$ cat src/rtl/gecko_divide_if.sv
// Command/result bus for the gecko_divide radix-2 divider.
// master: the issuing execute stage. slave: the divider.
interface gecko_divide_if;
    logic        cmd_valid;
    logic        cmd_ready;
    logic [31:0] cmd_a;
    logic [31:0] cmd_b;
    logic [1:0]  cmd_type;
    logic [4:0]  cmd_addr;
    logic [2:0]  cmd_reg_status;
    logic        cmd_jump_flag;

    logic        result_valid;
    logic        result_ready;
    logic [4:0]  result_addr;
    logic [2:0]  result_reg_status;
    logic        result_jump_flag;
    logic [31:0] result_value;

    logic        busy;

    modport master (
        output cmd_valid, cmd_a, cmd_b, cmd_type, cmd_addr, cmd_reg_status, cmd_jump_flag,
        output result_ready,
        input  cmd_ready, result_valid, result_addr, result_reg_status, result_jump_flag,
        input  result_value, busy
    );

    modport slave (
        input  cmd_valid, cmd_a, cmd_b, cmd_type, cmd_addr, cmd_reg_status, cmd_jump_flag,
        input  result_ready,
        output cmd_ready, result_valid, result_addr, result_reg_status, result_jump_flag,
        output result_value, busy
    );
endinterface

$ cat src/rtl/gecko_divide.sv
// gecko_divide: 32-bit riscv32 DIV/DIVU/REM/REMU unit.
// Restoring division on operand magnitudes, one quotient bit per clock over 32
// CALC cycles, followed by a sign fix and the divide-by-zero/overflow overrides.
// Optional macro GECKO_DIV_EARLY_OUT_EN: divide-by-zero and signed-overflow
// commands skip CALC and go straight to DONE with the forced result.
module gecko_divide (
    input logic           clk,
    input logic           rst,
    gecko_divide_if.slave bus
);

    localparam logic [1:0] ST_IDLE = 2'd0;
    localparam logic [1:0] ST_CALC = 2'd1;
    localparam logic [1:0] ST_DONE = 2'd2;

    logic [1:0]  state;
    logic [4:0]  count;
    logic [1:0]  op_type;
    logic [31:0] a_raw;
    logic        a_neg;
    logic        b_neg;
    logic        div_zero;
    logic        ovf;
    logic [31:0] b_mag;
    logic [31:0] rem_reg;
    logic [31:0] quo_reg;

    logic [31:0] result_value;
    logic [4:0]  result_addr;
    logic [2:0]  result_reg_status;
    logic        result_jump_flag;

    // Type bit 0 selects unsigned, bit 1 selects remainder.
    logic        cmd_signed;
    logic        cmd_a_neg;
    logic        cmd_b_neg;
    logic        cmd_div_zero;
    logic        cmd_ovf;
    logic [31:0] cmd_a_mag;
    logic [31:0] cmd_b_mag;
    logic        early_out;

    assign cmd_signed   = ~bus.cmd_type[0];
    assign cmd_a_neg    = cmd_signed & bus.cmd_a[31];
    assign cmd_b_neg    = cmd_signed & bus.cmd_b[31];
    assign cmd_a_mag    = cmd_a_neg ? (32'd0 - bus.cmd_a) : bus.cmd_a;
    assign cmd_b_mag    = cmd_b_neg ? (32'd0 - bus.cmd_b) : bus.cmd_b;
    assign cmd_div_zero = (bus.cmd_b == 32'd0);
    assign cmd_ovf      = cmd_signed && (bus.cmd_a == 32'h8000_0000) && (bus.cmd_b == 32'hFFFF_FFFF);

`ifdef GECKO_DIV_EARLY_OUT_EN
    assign early_out = cmd_div_zero | cmd_ovf;
`else
    assign early_out = 1'b0;
`endif

    // Forced result for divide-by-zero (takes priority) and signed overflow.
    function automatic logic [31:0] special_value(input logic [1:0] op, input logic [31:0] a,
                                                  input logic zero);
        if (zero) begin
            return op[1] ? a : 32'hFFFF_FFFF;
        end
        return op[1] ? 32'h0000_0000 : 32'h8000_0000;
    endfunction

    // One restoring step: shift in the next dividend bit and subtract if it fits.
    logic [32:0] shifted;
    logic [31:0] diff;
    logic        take;
    logic [31:0] rem_next;
    logic [31:0] quo_next;
    logic [31:0] quo_fix;
    logic [31:0] rem_fix;
    logic [31:0] final_value;

    assign shifted  = {rem_reg, quo_reg[31]};
    assign take     = (shifted >= {1'b0, b_mag});
    assign diff     = shifted[31:0] - b_mag;
    assign rem_next = take ? diff : shifted[31:0];
    assign quo_next = {quo_reg[30:0], take};
    assign quo_fix  = (a_neg ^ b_neg) ? (32'd0 - quo_next) : quo_next;
    assign rem_fix  = a_neg ? (32'd0 - rem_next) : rem_next;
    assign final_value = (div_zero | ovf) ? special_value(op_type, a_raw, div_zero)
                                          : (op_type[1] ? rem_fix : quo_fix);

    // Control FSM, operand capture, iteration datapath and result registers.
    always_ff @(posedge clk) begin
        if (rst) begin
            state             <= ST_IDLE;
            count             <= 5'd0;
            op_type           <= 2'd0;
            a_raw             <= 32'd0;
            a_neg             <= 1'b0;
            b_neg             <= 1'b0;
            div_zero          <= 1'b0;
            ovf               <= 1'b0;
            b_mag             <= 32'd0;
            rem_reg           <= 32'd0;
            quo_reg           <= 32'd0;
            result_value      <= 32'd0;
            result_addr       <= 5'd0;
            result_reg_status <= 3'd0;
            result_jump_flag  <= 1'b0;
        end else begin
            case (state)
                ST_IDLE: begin
                    if (bus.cmd_valid) begin
                        op_type           <= bus.cmd_type;
                        a_raw             <= bus.cmd_a;
                        a_neg             <= cmd_a_neg;
                        b_neg             <= cmd_b_neg;
                        div_zero          <= cmd_div_zero;
                        ovf               <= cmd_ovf;
                        b_mag             <= cmd_b_mag;
                        rem_reg           <= 32'd0;
                        quo_reg           <= cmd_a_mag;
                        count             <= 5'd0;
                        result_addr       <= bus.cmd_addr;
                        result_reg_status <= bus.cmd_reg_status;
                        result_jump_flag  <= bus.cmd_jump_flag;
                        if (early_out) begin
                            result_value <= special_value(bus.cmd_type, bus.cmd_a, cmd_div_zero);
                            state        <= ST_DONE;
                        end else begin
                            state <= ST_CALC;
                        end
                    end
                end
                ST_CALC: begin
                    rem_reg <= rem_next;
                    quo_reg <= quo_next;
                    count   <= count + 5'd1;
                    if (count == 5'd31) begin
                        result_value <= final_value;
                        state        <= ST_DONE;
                    end
                end
                ST_DONE: begin
                    if (bus.result_ready) begin
                        state <= ST_IDLE;
                    end
                end
                default: state <= ST_IDLE;
            endcase
        end
    end

    assign bus.cmd_ready         = (state == ST_IDLE);
    assign bus.result_valid      = (state == ST_DONE);
    assign bus.busy              = (state != ST_IDLE);
    assign bus.result_value      = result_value;
    assign bus.result_addr       = result_addr;
    assign bus.result_reg_status = result_reg_status;
    assign bus.result_jump_flag  = result_jump_flag;

endmodule

$ cat src/flat_wrapper.sv
// flat-port wrapper written by rule: the top's interface ports become plain ports
module gecko_divide_flat 
  (clk, rst, bus_cmd_valid, bus_cmd_a, bus_cmd_b, bus_cmd_type, bus_cmd_addr, bus_cmd_reg_status, bus_cmd_jump_flag, bus_result_ready, bus_cmd_ready, bus_result_valid, bus_result_addr, bus_result_reg_status, bus_result_jump_flag, bus_result_value, bus_busy);
  gecko_divide_if bus_i ();
  input logic clk;
  input logic rst;
  input wire logic [$bits(bus_i.cmd_valid)-1:0] bus_cmd_valid;
  input wire logic [$bits(bus_i.cmd_a)-1:0] bus_cmd_a;
  input wire logic [$bits(bus_i.cmd_b)-1:0] bus_cmd_b;
  input wire logic [$bits(bus_i.cmd_type)-1:0] bus_cmd_type;
  input wire logic [$bits(bus_i.cmd_addr)-1:0] bus_cmd_addr;
  input wire logic [$bits(bus_i.cmd_reg_status)-1:0] bus_cmd_reg_status;
  input wire logic [$bits(bus_i.cmd_jump_flag)-1:0] bus_cmd_jump_flag;
  input wire logic [$bits(bus_i.result_ready)-1:0] bus_result_ready;
  output wire logic [$bits(bus_i.cmd_ready)-1:0] bus_cmd_ready;
  output wire logic [$bits(bus_i.result_valid)-1:0] bus_result_valid;
  output wire logic [$bits(bus_i.result_addr)-1:0] bus_result_addr;
  output wire logic [$bits(bus_i.result_reg_status)-1:0] bus_result_reg_status;
  output wire logic [$bits(bus_i.result_jump_flag)-1:0] bus_result_jump_flag;
  output wire logic [$bits(bus_i.result_value)-1:0] bus_result_value;
  output wire logic [$bits(bus_i.busy)-1:0] bus_busy;
  assign bus_i.cmd_valid = bus_cmd_valid;
  assign bus_i.cmd_a = bus_cmd_a;
  assign bus_i.cmd_b = bus_cmd_b;
  assign bus_i.cmd_type = bus_cmd_type;
  assign bus_i.cmd_addr = bus_cmd_addr;
  assign bus_i.cmd_reg_status = bus_cmd_reg_status;
  assign bus_i.cmd_jump_flag = bus_cmd_jump_flag;
  assign bus_i.result_ready = bus_result_ready;
  assign bus_cmd_ready = bus_i.cmd_ready;
  assign bus_result_valid = bus_i.result_valid;
  assign bus_result_addr = bus_i.result_addr;
  assign bus_result_reg_status = bus_i.result_reg_status;
  assign bus_result_jump_flag = bus_i.result_jump_flag;
  assign bus_result_value = bus_i.result_value;
  assign bus_busy = bus_i.busy;
  gecko_divide u_core (.clk(clk), .rst(rst), .bus(bus_i));
endmodule
$ cat config.mk
export PLATFORM = ihp-sg13g2
export DESIGN_NAME = gecko_divide_flat
export DESIGN_NICKNAME = d
export VERILOG_FILES = /design/src/rtl/gecko_divide_if.sv /design/src/rtl/gecko_divide.sv /design/src/flat_wrapper.sv
export SDC_FILE = /design/constraint.sdc
export NUM_CORES = 1
export LEC_CHECK = 0
export BUFFER_PORTS_ARGS = -buffer_cell sg13g2_buf_4
export CAP_MARGIN = 20
export CORE_ASPECT_RATIO = 0.9
export CORE_MARGIN = 25
export CORE_UTILIZATION = 50
export CTS_BUF_LIST = sg13g2_buf_16
export DETAILED_ROUTE_END_ITERATION = 10
export PLACE_DENSITY = 0.66
export SKIP_CTS_REPAIR_TIMING = 1
export SYNTH_ARGS = -nofsm -noshare
export SYNTH_HDL_FRONTEND = slang
export SYNTH_SLANG_ARGS = --single-unit
$ cat constraint.sdc
create_clock -name clk -period 4.1 [get_ports clk]
set_input_delay 1.025 -clock clk [delete_from_list [all_inputs] [get_ports clk]]
set_output_delay 1.025 -clock clk [all_outputs]
set_load 0.05 [all_outputs]
# Word level (Yosys, flattened, before mapping)
# Cells that the tools add are included.
# W data, S select, Z words.
# word_totals
register_bits,182
in_bits,79
out_inout_bits,44
elab_cells,67
# classes
add_sub_neg,6
order_cmp,1
n_eq_ne,8
n_mux,22
bitwise,5
n_reduce_logical,10
# op_table
cell,n
$mux W32,13
$pmux W32 S2,2
$sub A1 B32 Y32 const A,4
$eq A32 B32 Y1 const B,2
$ge A33 B32 Y1,1
$logic_not A32 Y1,1
$sub A32 B32 Y32,1
$pmux W5 S2,1
$mux W2,3
$pmux W2 S3,1
$reduce_and A2 Y1,3
$add A5 B1 Y5 const B,1
$eq A5 B5 Y1 const B,1
$mux W5,1
$ne A2 B2 Y1 const B,2
$reduce_bool A2 Y1,2
$reduce_and A3 Y1,1
$and A1 B1 Y1,2
$eq A2 B1 Y1 const B,1
$eq A2 B2 Y1 const B,1
$logic_and A1 B1 Y1,2
$logic_not A2 Y1,1
$ne A2 B1 Y1 const B,1
$mux W1,1
3 further kinds,3

# Depth between registers and ports, before layout
# Gate-level depths: netlist of run 1.
# logic_depth
ltp_word,6
depth_mapped,26
depth_no_buf,16

# Worst setup path before layout of run 1
# Ideal clock, no wire load.
# synth_timing
path_type,input to register
from,in bus_cmd_a[0]
to,reg u_core.quo_reg[31]
setup_ns,0.117
arrival_ns,3.464
required_time_ns,3.983
setup_slack_ns,0.518
path_stages,23
cell_sequence,buf_4 > or4_1 > buf_1 > nor4_2 > nand4_1 > or2_1 > buf_2 > or4_1 > buf_4 > nor3_2 > nand2b_1 > nor3_1 > nand2b_1 > or2_1 > buf_4 > or3_1 > buf_1 > or4_1 > buf_4 > nor3_2 > a221oi_1 > o21ai_1 > and2_1
# synth_via
elab_chain_len,4
# synth_rtl
element,line_no,source
from (decl),flat_wrapper.sv:8,input wire logic [$bits(bus_i.cmd_a)-1:0] bus_cmd_a;
$sub A1 B32 Y32,gecko_divide.sv:46,assign cmd_a_mag = cmd_a_neg ? (32'd0 - bus.cmd_a) : bus.cmd_a;
$mux W32,gecko_divide.sv:46,
$mux W32,gecko_divide.sv:107,if (bus.cmd_valid) begin
$pmux W32 S2,gecko_divide.sv:105,case (state)
to (signal assigned),gecko_divide.sv:116,quo_reg <= cmd_a_mag;
to (signal assigned),gecko_divide.sv:131,quo_reg <= quo_next;
to (decl),gecko_divide.sv:26,logic [31:0] quo_reg;
# No other way between the ends. The select of a mux whose other input is x is not followed.
# A chain may end at the register's enable or synchronous reset.

# Worst setup path in the final report of run 1
# layout_timing
from,reg u_core.rem_reg[18]
to,"reg u_core.result_value[31], in the netlist u_core.bus.result_value[31]"
# layout_via
elab_chain_len,6
word_cells_on_any_way,9
classes_between,add/sub: 3; order compare: 1; mux: 5
# layout_rtl
element,line_no,source
from (decl),gecko_divide.sv:25,logic [31:0] rem_reg;
from (signal assigned),gecko_divide.sv:130,rem_reg <= rem_next;
$sub A32 B32 Y32 or $ge A33 B32 Y1 (tied branches),"gecko_divide.sv:78, gecko_divide.sv:77",
$mux W32,gecko_divide.sv:79,assign rem_next = take ? diff : shifted[31:0];
$sub A1 B32 Y32,gecko_divide.sv:82,assign rem_fix = a_neg ? (32'd0 - rem_next) : rem_next;
$mux W32,gecko_divide.sv:82,
$mux W32 *,gecko_divide.sv:84,: (op_type[1] ? rem_fix : quo_fix);
$mux W32 *,gecko_divide.sv:83,"assign final_value = (div_zero | ovf) ? special_value(op_type, a_raw, div_zero)"
to (signal assigned),gecko_divide.sv:122,"result_value <= special_value(bus.cmd_type, bus.cmd_a, cmd_div_zero);"
to (signal assigned),gecko_divide.sv:134,result_value <= final_value;
to (decl),gecko_divide.sv:28,logic [31:0] result_value;
# Every way passes the cells marked *; elsewhere a longest branch is shown, timed or not.

==> key figures, run 1 <==
Route
  – Wire length per cell: 27.5 µm
  – DRC: 0
  – Routed Antenna Nets: 0
  – Number of DRC markers in iteration 0: 1132
  – Drt via density: 6.36
  – DR pass1 iterations: 5
  – Via count: 14700
  – Total Wirelength: 63700 µm

Synth
  – Cells after Synth: 2065
  – Seq/Total Area, Yosys: 0.329
  – Mapped cell area: 0.0269 mm²
  – Yosys warns: 1
  – Avg Inst Size Synth: 13.0 µm²
  – Synthesis-stage register bit count: 181
  – Primary FF master, synth: dfrbpq_1
  – Netlist cell types: 42

Worst hold path
  – Hold Crit Class: reg -> reg
  – Hold path startpoint: u_core.bus.result_value[18]
  – Worst hold path depth: 2

Die
  – Starting Density: 0.512
  – Total die area: 0.0796 mm²
  – Tap cell count: 0
  – Core Rows: 57
  – Ports: 123
  – Core area: 0.0525 mm²
  – DIE WIDTH: 295 µm
  – Die height: 270 µm

STA
  – Final max-slew violation count: 0
  – Slew @ Worst Pin: 979 ps
  – Max Clk Rate: 267 MHz
  – Clk_skew: 9.75 ps
  – Slew margin rel.: 0.610
  – Setup violations, final: 0
  – Final Hold Fails: 0
  – Max-fanout violation count: 1
  – Final Critical Period: 3740 ps
  – RSZ-0062 raised after global routing: false
  – Post-Route Setup TNS: 0 ps
  – Period utilization: 0.913

Setup path
  – Crit-path cells: xor2_1 -> nor4_2 -> a221oi_1 -> a221oi_1 -> a221oi_1 -> or2_2 -> nand2_2 -> buf_1 -> buf_1 -> buf_1 -> and4_1 -> o21ai_1 -> and4_1 -> nor4_1 -> nand3_1 -> or4_1 -> nand3_1 -> nand3_1 -> a221oi_1
  – CP max stage delay: 290 ps
  – Worst Path Buf+Inv: 3
  – CP startpoint: u_core.rem_reg[18]
  – Top cell by count, worst path: a221oi_1
  – Slowest cell on crit path: a221oi_1
  – WP data arrival: 3890 ps
  – Crit. End Element: flop
  – CP Max Fanout: 8
  – CP Data Required Time: 4240 ps
  – R2R depth: 19
  – Startpoint types: flop
  – Critical path's top delay family: simple AND/OR/NAND/NOR gates
  – Register-to-register path setup slack: 360 ps
  – WP depth: 19
  – Critical path type: reg -> reg
  – Reg2Reg Launch Point: u_core.rem_reg[18]

Global route
  – Vias in the first global route: 14700
  – Grt total ovfl: 0
  – Largest net degree at the start of global routing: 17
  – Initial antenna violation count: 0
  – Total GRT Usage: 0.105
  – Global-route wire length before repair: 98400 µm

Placed design
  – Final estimated routing congestion in global placement: 0.517
  – Placed cells: 2253
  – Dpl hpwl: 51700 µm
  – Input/output buffers: 122

Clocking
  – CTS buffer count: 49
  – Clock latency on the worst-skew pair: 300 ps
  – TritonCTS Sinks: 181
  – Clock root cell: buf_16
  – CTS tree: done
  – Clk buf depth: 3
  – Clock slew at reported path FFs: 20 ps
  – CTS H-Tree Depth: 5

Final layout
  – Final nets: 2383
  – Share of cells above drive strength 1: 0.0886
  – Commonest non-fill, non-tap cells in the layout: 238 x nor2_1, 199 x nand2_1, 195 x o21ai_1
  – Commonest non-fill, non-tap cell in the layout: nor2_1
  – Area Growth Syn to Fin: 14.7%
  – Antenna cells: 0
  – Fin cells: 2313

Status
  – Run status: finished with violations
  – Failing checks: max-fanout violations

Power and ir drop
  – Comb pwr share: 0.475
  – Part of the power in registers: 0.283
  – Net Switching: 0.00382 W
  – Switching part of the total power: 0.381
  – Pleak: 1510 nW
  – Maximum vdd drop: 0.00902 V
  – Internal power: 0.00622 W
  – Pwr/cell area: 325 mW/mm²
  – Clock Power Share: 0.242

Run
  – Max-cap violations: 0
-- tightest hold or removal path, stage by stage, from the launching register on --
cell and delay, ps:
dfrbpq_1 180, nand2_1 40, o21ai_1 40
-- path summary, 6_finish.rpt --
kind	end
hold reg to reg	u_core.bus.result_value[18]
hold / removal	u_core.bus.result_value[18]
setup / recovery	u_core.bus.result_value[31]
setup reg to reg	u_core.bus.result_value[31]
-- power by group through the flow --
| stage | combinational [W] | sequential, W | clock, W |
|---|---|---|---|
| floorplan | 0.00410 | 0.00271 | 0 |
| global placement | 0.00459 | 0.00285 | 0 |
| detailed placement | 0.00466 | 0.00286 | 0 |
| CTS | 0.00469 | 0.00284 | 0.00245 |
| global route | 0.00525 | 0.00287 | 0.00253 |
| finish | 0.00477 | 0.00284 | 0.00243 |
-- area by class of cell --
class,count,area (µm²)
clock buffer,49,2220
clock inverter,11,59.9
fill,2965,21700
inverter,85,466
multi-input combinational,1517,14900
sequential,181,8870
tie,181,1310
timing repair buffer,289,2990
-- cell usage after synthesis (all sizes together), types with 14 or more instances --
cell,count,area share
nor3,82,0.029
a21oi,171,0.058
nand3,32,0.011
xor2,44,0.024
xnor2,121,0.065
nand4,44,0.018
or4,14,0.0076
nand2,200,0.054
or2,23,0.0078
a22oi,69,0.028
nor4,32,0.015
or3,17,0.0080
inv,85,0.017
o21ai,195,0.066
a21o,18,0.0085
buf,281,0.098
nor2,241,0.065
nor2b,38,0.013
and2,26,0.0088
a221oi,42,0.023
dfrbpq,181,0.33
nand2b,67,0.023
-- layer usage --
metal	up-vias	track usage	wire, µm
Metal5	-	0	108
Metal4	14	0.00436	3510
Metal3	530	0.171	28700
Metal2	6786	0.250	31400
Metal1	7384	-	-
-- per-stage QoR --
stage / util / power, W / hold WS, ps / setup WS (ps) / instance area (µm²)
after floorplan: - / 0.00681 / 275 / 518 / 28200
after global placement: 0.544 / 0.00744 / 283 / 430 / 28600
after detailed placement: 0.544 / 0.00752 / 288 / 395 / 28600
after CTS: 0.588 / 0.00998 / 294 / 421 / 30900
after global routing: 0.588 / 0.0106 / 309 / 41.0 / 30900
final: 0.588 / 0.0100 / 288 / 357 / 30900
-- cell families (layout without fill, tap and decap cells) --
| family | after synthesis | count (layout) | synth area share |
|---|---|---|---|
| and+or+nand+nor | 845 | 845 | 0.276 |
| AOI/OAI and AO/OA | 495 | 495 | 0.183 |
| buffers and inverters | 366 | 434 | 0.115 |
| DFF | 181 | 181 | 0.329 |
| xor gates and xnor gates | 165 | 165 | 0.0890 |
| muxes | 12 | 12 | 0.00809 |
| other | 1 | 181 | 0.000270 |
(Power assumes the default switching activity.)
==> run 2: changes to the inputs <==
--- a/config.mk
+++ b/config.mk
@@ -7,12 +7,13 @@
 export LEC_CHECK = 0
 export BUFFER_PORTS_ARGS = -buffer_cell sg13g2_buf_4
 export CAP_MARGIN = 20
-export CORE_ASPECT_RATIO = 0.9
+export CORE_ASPECT_RATIO = 0.75
 export CORE_MARGIN = 25
 export CORE_UTILIZATION = 50
 export CTS_BUF_LIST = sg13g2_buf_16
 export DETAILED_ROUTE_END_ITERATION = 10
 export PLACE_DENSITY = 0.66
+export REMOVE_ABC_BUFFERS = 1
 export SKIP_CTS_REPAIR_TIMING = 1
 export SYNTH_ARGS = -nofsm -noshare
 export SYNTH_HDL_FRONTEND = slang
==> key figures, run 2 (synthesis gave the netlist of run 1 again) <==
Status
  – Run status: finished with violations
  – Failing checks: max-fanout violations

Worst hold path
  – Hold Crit Class: reg -> reg
  – Hold endpoint: u_core.bus.result_value[18]
  – Worst hold path depth: 2 (unchanged)
  – Hold path startpoint: u_core.bus.result_value[18]

Final layout
  – Commonest non-fill, non-tap cell in the layout: nor2_1
  – Fillers: 2953 (-0.40%)
  – Sequential cell area: 0.00887 mm² (unchanged)
  – Non-Filler Cell Area, Final: 0.0309 mm² (+0.11%)
  – Commonest non-fill, non-tap cells in the layout: 238 x nor2_1, 199 x nand2_1, 195 x o21ai_1
  – Multi-input gate area: 0.0149 mm² (unchanged)
  – Area Growth Syn to Fin: 14.8%
  – Share of cells above drive strength 1: 0.0877 (-0.000978)
  – Antenna cells: 0 (unchanged)
  – Final nets: 2386 (+0.13%)

STA
  – Setup violations, final: 0 (unchanged)
  – Post-Route Setup TNS: 0 ps (unchanged)
  – Max Clk Rate: 275 MHz (+2.9%)
  – Period utilization: 0.887 (-0.0255)
  – Max-fanout violation count: 1 (unchanged)
  – Final max-slew violation count: 0 (unchanged)
  – Slew @ Worst Pin: 675 ps (-304 ps)
  – Final Critical Period: 3640 ps (-105 ps)
  – Clk_skew: 5.05 ps (-4.70 ps)
  – RSZ-0062 raised after global routing: false
  – Final Hold Fails: 0 (unchanged)
  – Slew margin rel.: 0.731 (+0.121)

Global route
  – Vias in the first global route: 14700 (-0.23%)
  – Most used routing layer: Metal2
  – Metal3 usage: 0.173 (+0.00152)
  – Total GRT Usage: 0.102 (-0.00255)
  – Initial antenna violation count: 0 (unchanged)
  – Largest net degree at the start of global routing: 17 (unchanged)
  – GR Metal4 Demand/Resource: 0.00189 (-0.00247)
  – Global-route wire length before repair: 97400 µm (-0.97%)
  – Grt total ovfl: 0 (unchanged)
  – GRT Metal2 Usage: 0.241 (-0.00972)

Power and ir drop
  – Pwr/cell area: 328 mW/mm² (+0.90%)
  – Maximum vdd drop: 0.0131 V (+45%)
  – Pleak: 1510 nW (+0.20%)
  – Power, Total: 0.0101 W (+1.0%)

Setup path
  – Critical R2R Capture: u_core.bus.result_value[30]
  – Slowest cell on crit path: o21ai_1
  – Critical path's top delay family: simple AND/OR/NAND/NOR gates
  – CP Max Fanout: 8 (unchanged)
  – Register-to-register path setup slack: 460 ps (+100 ps)
  – Startpoint types: flop
  – Worst Path Buf+Inv: 2 (-1)
  – CP Data Required Time: 4260 ps (+20 ps)
  – CP max stage delay: 410 ps (+120 ps)
  – Crit. End Element: flop
  – Critical path type: reg -> reg
  – Crit-path cells: inv_1 -> and4_1 -> o21ai_1 -> a21o_1 -> nand3_1 -> o21ai_1 -> nand2_2 -> a221oi_1 -> nand4_1 -> or4_1 -> nor2_2 -> nand3_1 -> buf_1 -> nor3_1 -> or3_1 -> a21o_1 -> a21oi_1
  – R2R depth: 17 (-2)
  – Reg2Reg Launch Point: u_core.b_mag[4]
  – WP data arrival: 3800 ps (-90 ps)

Clocking
  – Clk buf depth: 3 (unchanged)
  – CTS tree: done
  – Clock slew at reported path FFs: 20 ps (about the same)
  – Clock root cell: buf_16
  – CTS H-Tree Depth: 5 (unchanged)
  – CTS buffer count: 49 (unchanged)
  – TritonCTS Sinks: 181 (unchanged)
  – Clock latency on the worst-skew pair: 290 ps (about the same)

Placed design
  – Input/output buffers: 122 (unchanged)
  – Final estimated routing congestion in global placement: 0.517 (about the same)
  – Dpl hpwl: 50400 µm (-2.5%)
  – Area after DPL: 0.0286 mm² (about the same)

Die
  – Core area: 0.0526 mm² (about the same)
  – Starting Density: 0.512 (about the same)
  – Ports: 123 (unchanged)
  – Tap cell count: 0 (unchanged)
  – DIE WIDTH: 318 µm (+7.9%)
  – Core Rows: 52 (-8.8%)
  – Total die area: 0.0798 mm² (+0.26%)
  – Die height: 251 µm (-7.1%)

Route
  – DRC: 0 (unchanged)
  – Total Wirelength: 62800 µm (-1.5%)
  – Wire length per cell: 27.1 µm (-1.6%)
  – Drt via density: 6.24 (-1.9%)
  – Routed Antenna Nets: 0 (unchanged)
  – DR pass1 iterations: 5 (unchanged)
  – Via count: 14400 (-1.8%)
  – Number of DRC markers in iteration 0: 972 (-14%)

Run
  – Max-cap violations: 0 (unchanged)
run 2: cell type report:
class / instances / area share
tie: 181 / 0.0425
inverter: 85 / 0.0151
multi-input combinational: 1517 / 0.484
timing repair buffer: 292 / 0.0979
clock buffer: 49 / 0.0719
clock inverter: 11 / 0.00194
sequential: 181 / 0.287
run 2: power breakdown:
| group | total (W) | internal [W] | switching, W |
|---|---|---|---|
| Clock | 0.00245 | 0.00174 | 0.000705 |
| Sequential | 0.00283 | 0.00265 | 0.000180 |
| Combinational | 0.00486 | 0.00188 | 0.00298 |
run 2: through the flow:
| step | util | setup WS, ps | instances | hold slack (ps) |
|---|---|---|---|---|
| after floorplan | - | 212 | 1964 | 269 |
| after global placement | 0.544 | 402 | 2255 | 285 |
| after detailed placement | 0.544 | 385 | 2255 | 284 |
| after CTS | 0.588 | 440 | 2315 | 290 |
| after global routing | 0.588 | 85.8 | 2316 | 306 |
| final | 0.588 | 462 | 2316 | 286 |
run 2: routing by layer:
metal   vias up  wire [µm]
Metal1     7382          -
Metal2     6658      30700
Metal3      397      29600
Metal4       11       2330
Metal5        -         44
run 2: worst min-delay path, stage by stage, from the launching register on:
cell and delay [ps]:
dfrbpq_1 170, nand2_1 40, o21ai_1 40
run 2: how the worst max path moves through the flow:
| stage | start | endpoint | slack [ps] | depth (start not counted) |
|---|---|---|---|---|
| 2_1_floorplan | u_core.state[0] | u_core.bus.result_value[14] | 210 | 7 |
| 3_3_place_gp | bus_cmd_a[0] | u_core.quo_reg[31] | 400 | 17 |
| 3_5_place_dp | bus_cmd_b[0] | u_core.b_mag[30] | 390 | 17 |
| 4_1_cts | u_core.b_mag[20] | u_core.bus.result_value[30] | 440 | 18 |
| 5_1_grt | u_core.b_mag[4] | u_core.bus.result_value[30] | 90 | 17 |
| 6_report | u_core.b_mag[4] | u_core.bus.result_value[30] | 460 | 17 |
==> run 3: changes to the inputs <==
--- a/config.mk
+++ b/config.mk
@@ -7,12 +7,14 @@
 export LEC_CHECK = 0
 export BUFFER_PORTS_ARGS = -buffer_cell sg13g2_buf_4
 export CAP_MARGIN = 20
+export CELL_PAD_IN_SITES_DETAIL_PLACEMENT = 0
+export CELL_PAD_IN_SITES_GLOBAL_PLACEMENT = 1
 export CORE_ASPECT_RATIO = 0.75
 export CORE_MARGIN = 25
-export CORE_UTILIZATION = 50
+export CORE_UTILIZATION = 48
 export CTS_BUF_LIST = sg13g2_buf_16
 export DETAILED_ROUTE_END_ITERATION = 10
-export PLACE_DENSITY = 0.66
+export PLACE_DENSITY = 0.8
 export REMOVE_ABC_BUFFERS = 1
 export SKIP_CTS_REPAIR_TIMING = 1
 export SYNTH_ARGS = -nofsm -noshare
==> key figures, run 3 (synthesis gave the netlist of run 1 again) <==
Power and ir drop
  – Net Switching: 0.00384 W (-0.72%)
  – Pwr/cell area: 326 mW/mm² (-0.76%)
  – Internal power: 0.00621 W (-1.0%)
  – Maximum vdd drop: 0.00916 V (-30%)
  – Clock Power Share: 0.243 (+0.002)
  – Switching part of the total power: 0.382 (+0.000647)
  – Part of the power in registers: 0.282 (+0.003)
  – Pleak: 1640 nW (+8.4%)
  – Comb pwr share: 0.474 (-0.006)

Global route
  – Vias in the first global route: 14900 (+1.7%)
  – Total GRT Usage: 0.101 (-0.000884)
  – Grt total ovfl: 0 (unchanged)
  – Global-route wire length before repair: 99300 µm (+1.9%)
  – Largest net degree at the start of global routing: 17 (unchanged)
  – Initial antenna violation count: 0 (unchanged)

Clocking
  – CTS H-Tree Depth: 5 (unchanged)
  – Clk buf depth: 3 (unchanged)
  – Clock slew at reported path FFs: 20 ps (about the same)
  – CTS tree: done
  – TritonCTS Sinks: 181 (unchanged)
  – CTS buffer count: 49 (unchanged)
  – Clock latency on the worst-skew pair: 290 ps (about the same)
  – Clock root cell: buf_16

Status
  – Failing checks: max-fanout violations
  – Run status: finished with violations

STA
  – Final max-slew violation count: 0 (unchanged)
  – Final Hold Fails: 0 (unchanged)
  – Setup violations, final: 0 (unchanged)
  – Clk_skew: 4.65 ps (-0.406 ps)
  – Final Critical Period: 3700 ps (+64.0 ps)
  – Max-fanout violation count: 1 (unchanged)
  – Slew @ Worst Pin: 886 ps (+211 ps)
  – Slew margin rel.: 0.647 (-0.0843)
  – Period utilization: 0.903 (+0.0156)
  – Post-Route Setup TNS: 0 ps (unchanged)
  – RSZ-0062 raised after global routing: false
  – Max Clk Rate: 270 MHz (-1.7%)

Die
  – Tap cell count: 0 (unchanged)
  – Die height: 255 µm (+1.7%)
  – DIE WIDTH: 323 µm (+1.7%)
  – Core area: 0.0546 mm² (+3.9%)
  – Ports: 123 (unchanged)
  – Total die area: 0.0825 mm² (+3.4%)
  – Starting Density: 0.493 (-0.0194)
  – Core Rows: 53 (+1.9%)

Route
  – Total Wirelength: 63400 µm (+1.0%)
  – Via count: 14100 (-2.1%)
  – Number of DRC markers in iteration 0: 805 (-17%)
  – Routed Antenna Nets: 0 (unchanged)
  – Routed wl Metal4: 1590 µm (-32%)
  – DR pass1 iterations: 5 (unchanged)
  – Drt via density: 6.11 (-2.0%)
  – DRC: 0 (unchanged)
  – Metal3 wire length: 30400 µm (+2.5%)
  – Wire length per cell: 27.4 µm (+1.2%)
  – Metal2 WL: 31400 µm (+2.0%)

Setup path
  – Crit. End Element: flop
  – Startpoint types: flop
  – Critical path type: reg -> reg
  – CP Data Required Time: 4250 ps (about the same)
  – WP data arrival: 3850 ps (+50 ps)
  – CP Max Fanout: 8 (unchanged)

Worst hold path
  – Hold Crit Class: reg -> reg

Final layout
  – Antenna cells: 0 (unchanged)
  – Share of cells above drive strength 1: 0.0869 (-0.000751)
  – Commonest non-fill, non-tap cells in the layout: 238 x nor2_1, 199 x nand2_1, 195 x o21ai_1
  – Area Growth Syn to Fin: 14.7%
  – Final nets: 2383 (-0.13%)
  – Commonest non-fill, non-tap cell in the layout: nor2_1
  – Non-Filler Cell Area, Final: 0.0309 mm² (-0.13%)

Placed design
  – Input/output buffers: 122 (unchanged)
  – Area after DPL: 0.0286 mm² (about the same)
  – Dpl hpwl: 51600 µm (+2.4%)
  – Final estimated routing congestion in global placement: 0.502 (-2.9%)

Run
  – Max-cap violations: 0 (unchanged)
## run 3: cell type report
type	instances	area (µm²)
inverters	85	466
clock buffers	49	2220
fillers	3145	23800
clock inverters	11	59.9
flip-flops and latches	181	8870
tie cells	181	1310
multi-input cells	1517	14900
repair buffers	289	2980
## run 3: final timing paths
check                           endpoint  cells past startpoint                         from  slack (ps)
min          u_core.bus.result_value[25]                      2  u_core.bus.result_value[25]         290
max reg2reg  u_core.bus.result_value[31]                     19             u_core.b_mag[20]         400
min reg2reg  u_core.bus.result_value[25]                      2  u_core.bus.result_value[25]         290
max          u_core.bus.result_value[31]                     19             u_core.b_mag[20]         400
## run 3: layer usage
metal / vias to the layer above / global-route usage / part of all wire
Metal1: 7378 / - / -
Metal2: 6473 / 0.231 / 0.49
Metal3: 284 / 0.177 / 0.48
Metal4: 8 / 0.000872 / 0.025
Metal5: - / 0 / 0.00095
## run 3: metrics by stage
step                cells  worst slack, ps  hold slack (ps)  power [W]  utilization
floorplan            1964              212              269    0.00617            -
global placement     2253              340              283    0.00746        0.523
detailed placement   2253              315              295    0.00753        0.523
CTS                  2313              462              301     0.0100        0.565
global route         2313             39.5              307     0.0107        0.565
finish               2313              398              293     0.0101        0.565
## run 3: worst max-delay path: stages (launching register included)
cell      delay [ps]
dfrbpq_1         200
buf_1            170
nand2b_1         140
o21ai_1          130
a221oi_1         160
a221oi_1         140
a221oi_1         480
or2_2            280
nand2_2          110
buf_2            140
buf_1            150
o21ai_1           70
xnor2_1          160
or3_1            200
nor4_1           230
nand3_1          240
or4_1            250
nand3_1           60
nand3_1           90
a221oi_1         150
## run 3: power groups by stage
stage	clock, W	sequential, W	combinational, W
finish	0.00245	0.00284	0.00477
global placement	0	0.00285	0.00461
detailed placement	0	0.00285	0.00467
CTS	0.00246	0.00284	0.00471
global route	0.00254	0.00286	0.00527
floorplan	0	0.00282	0.00335
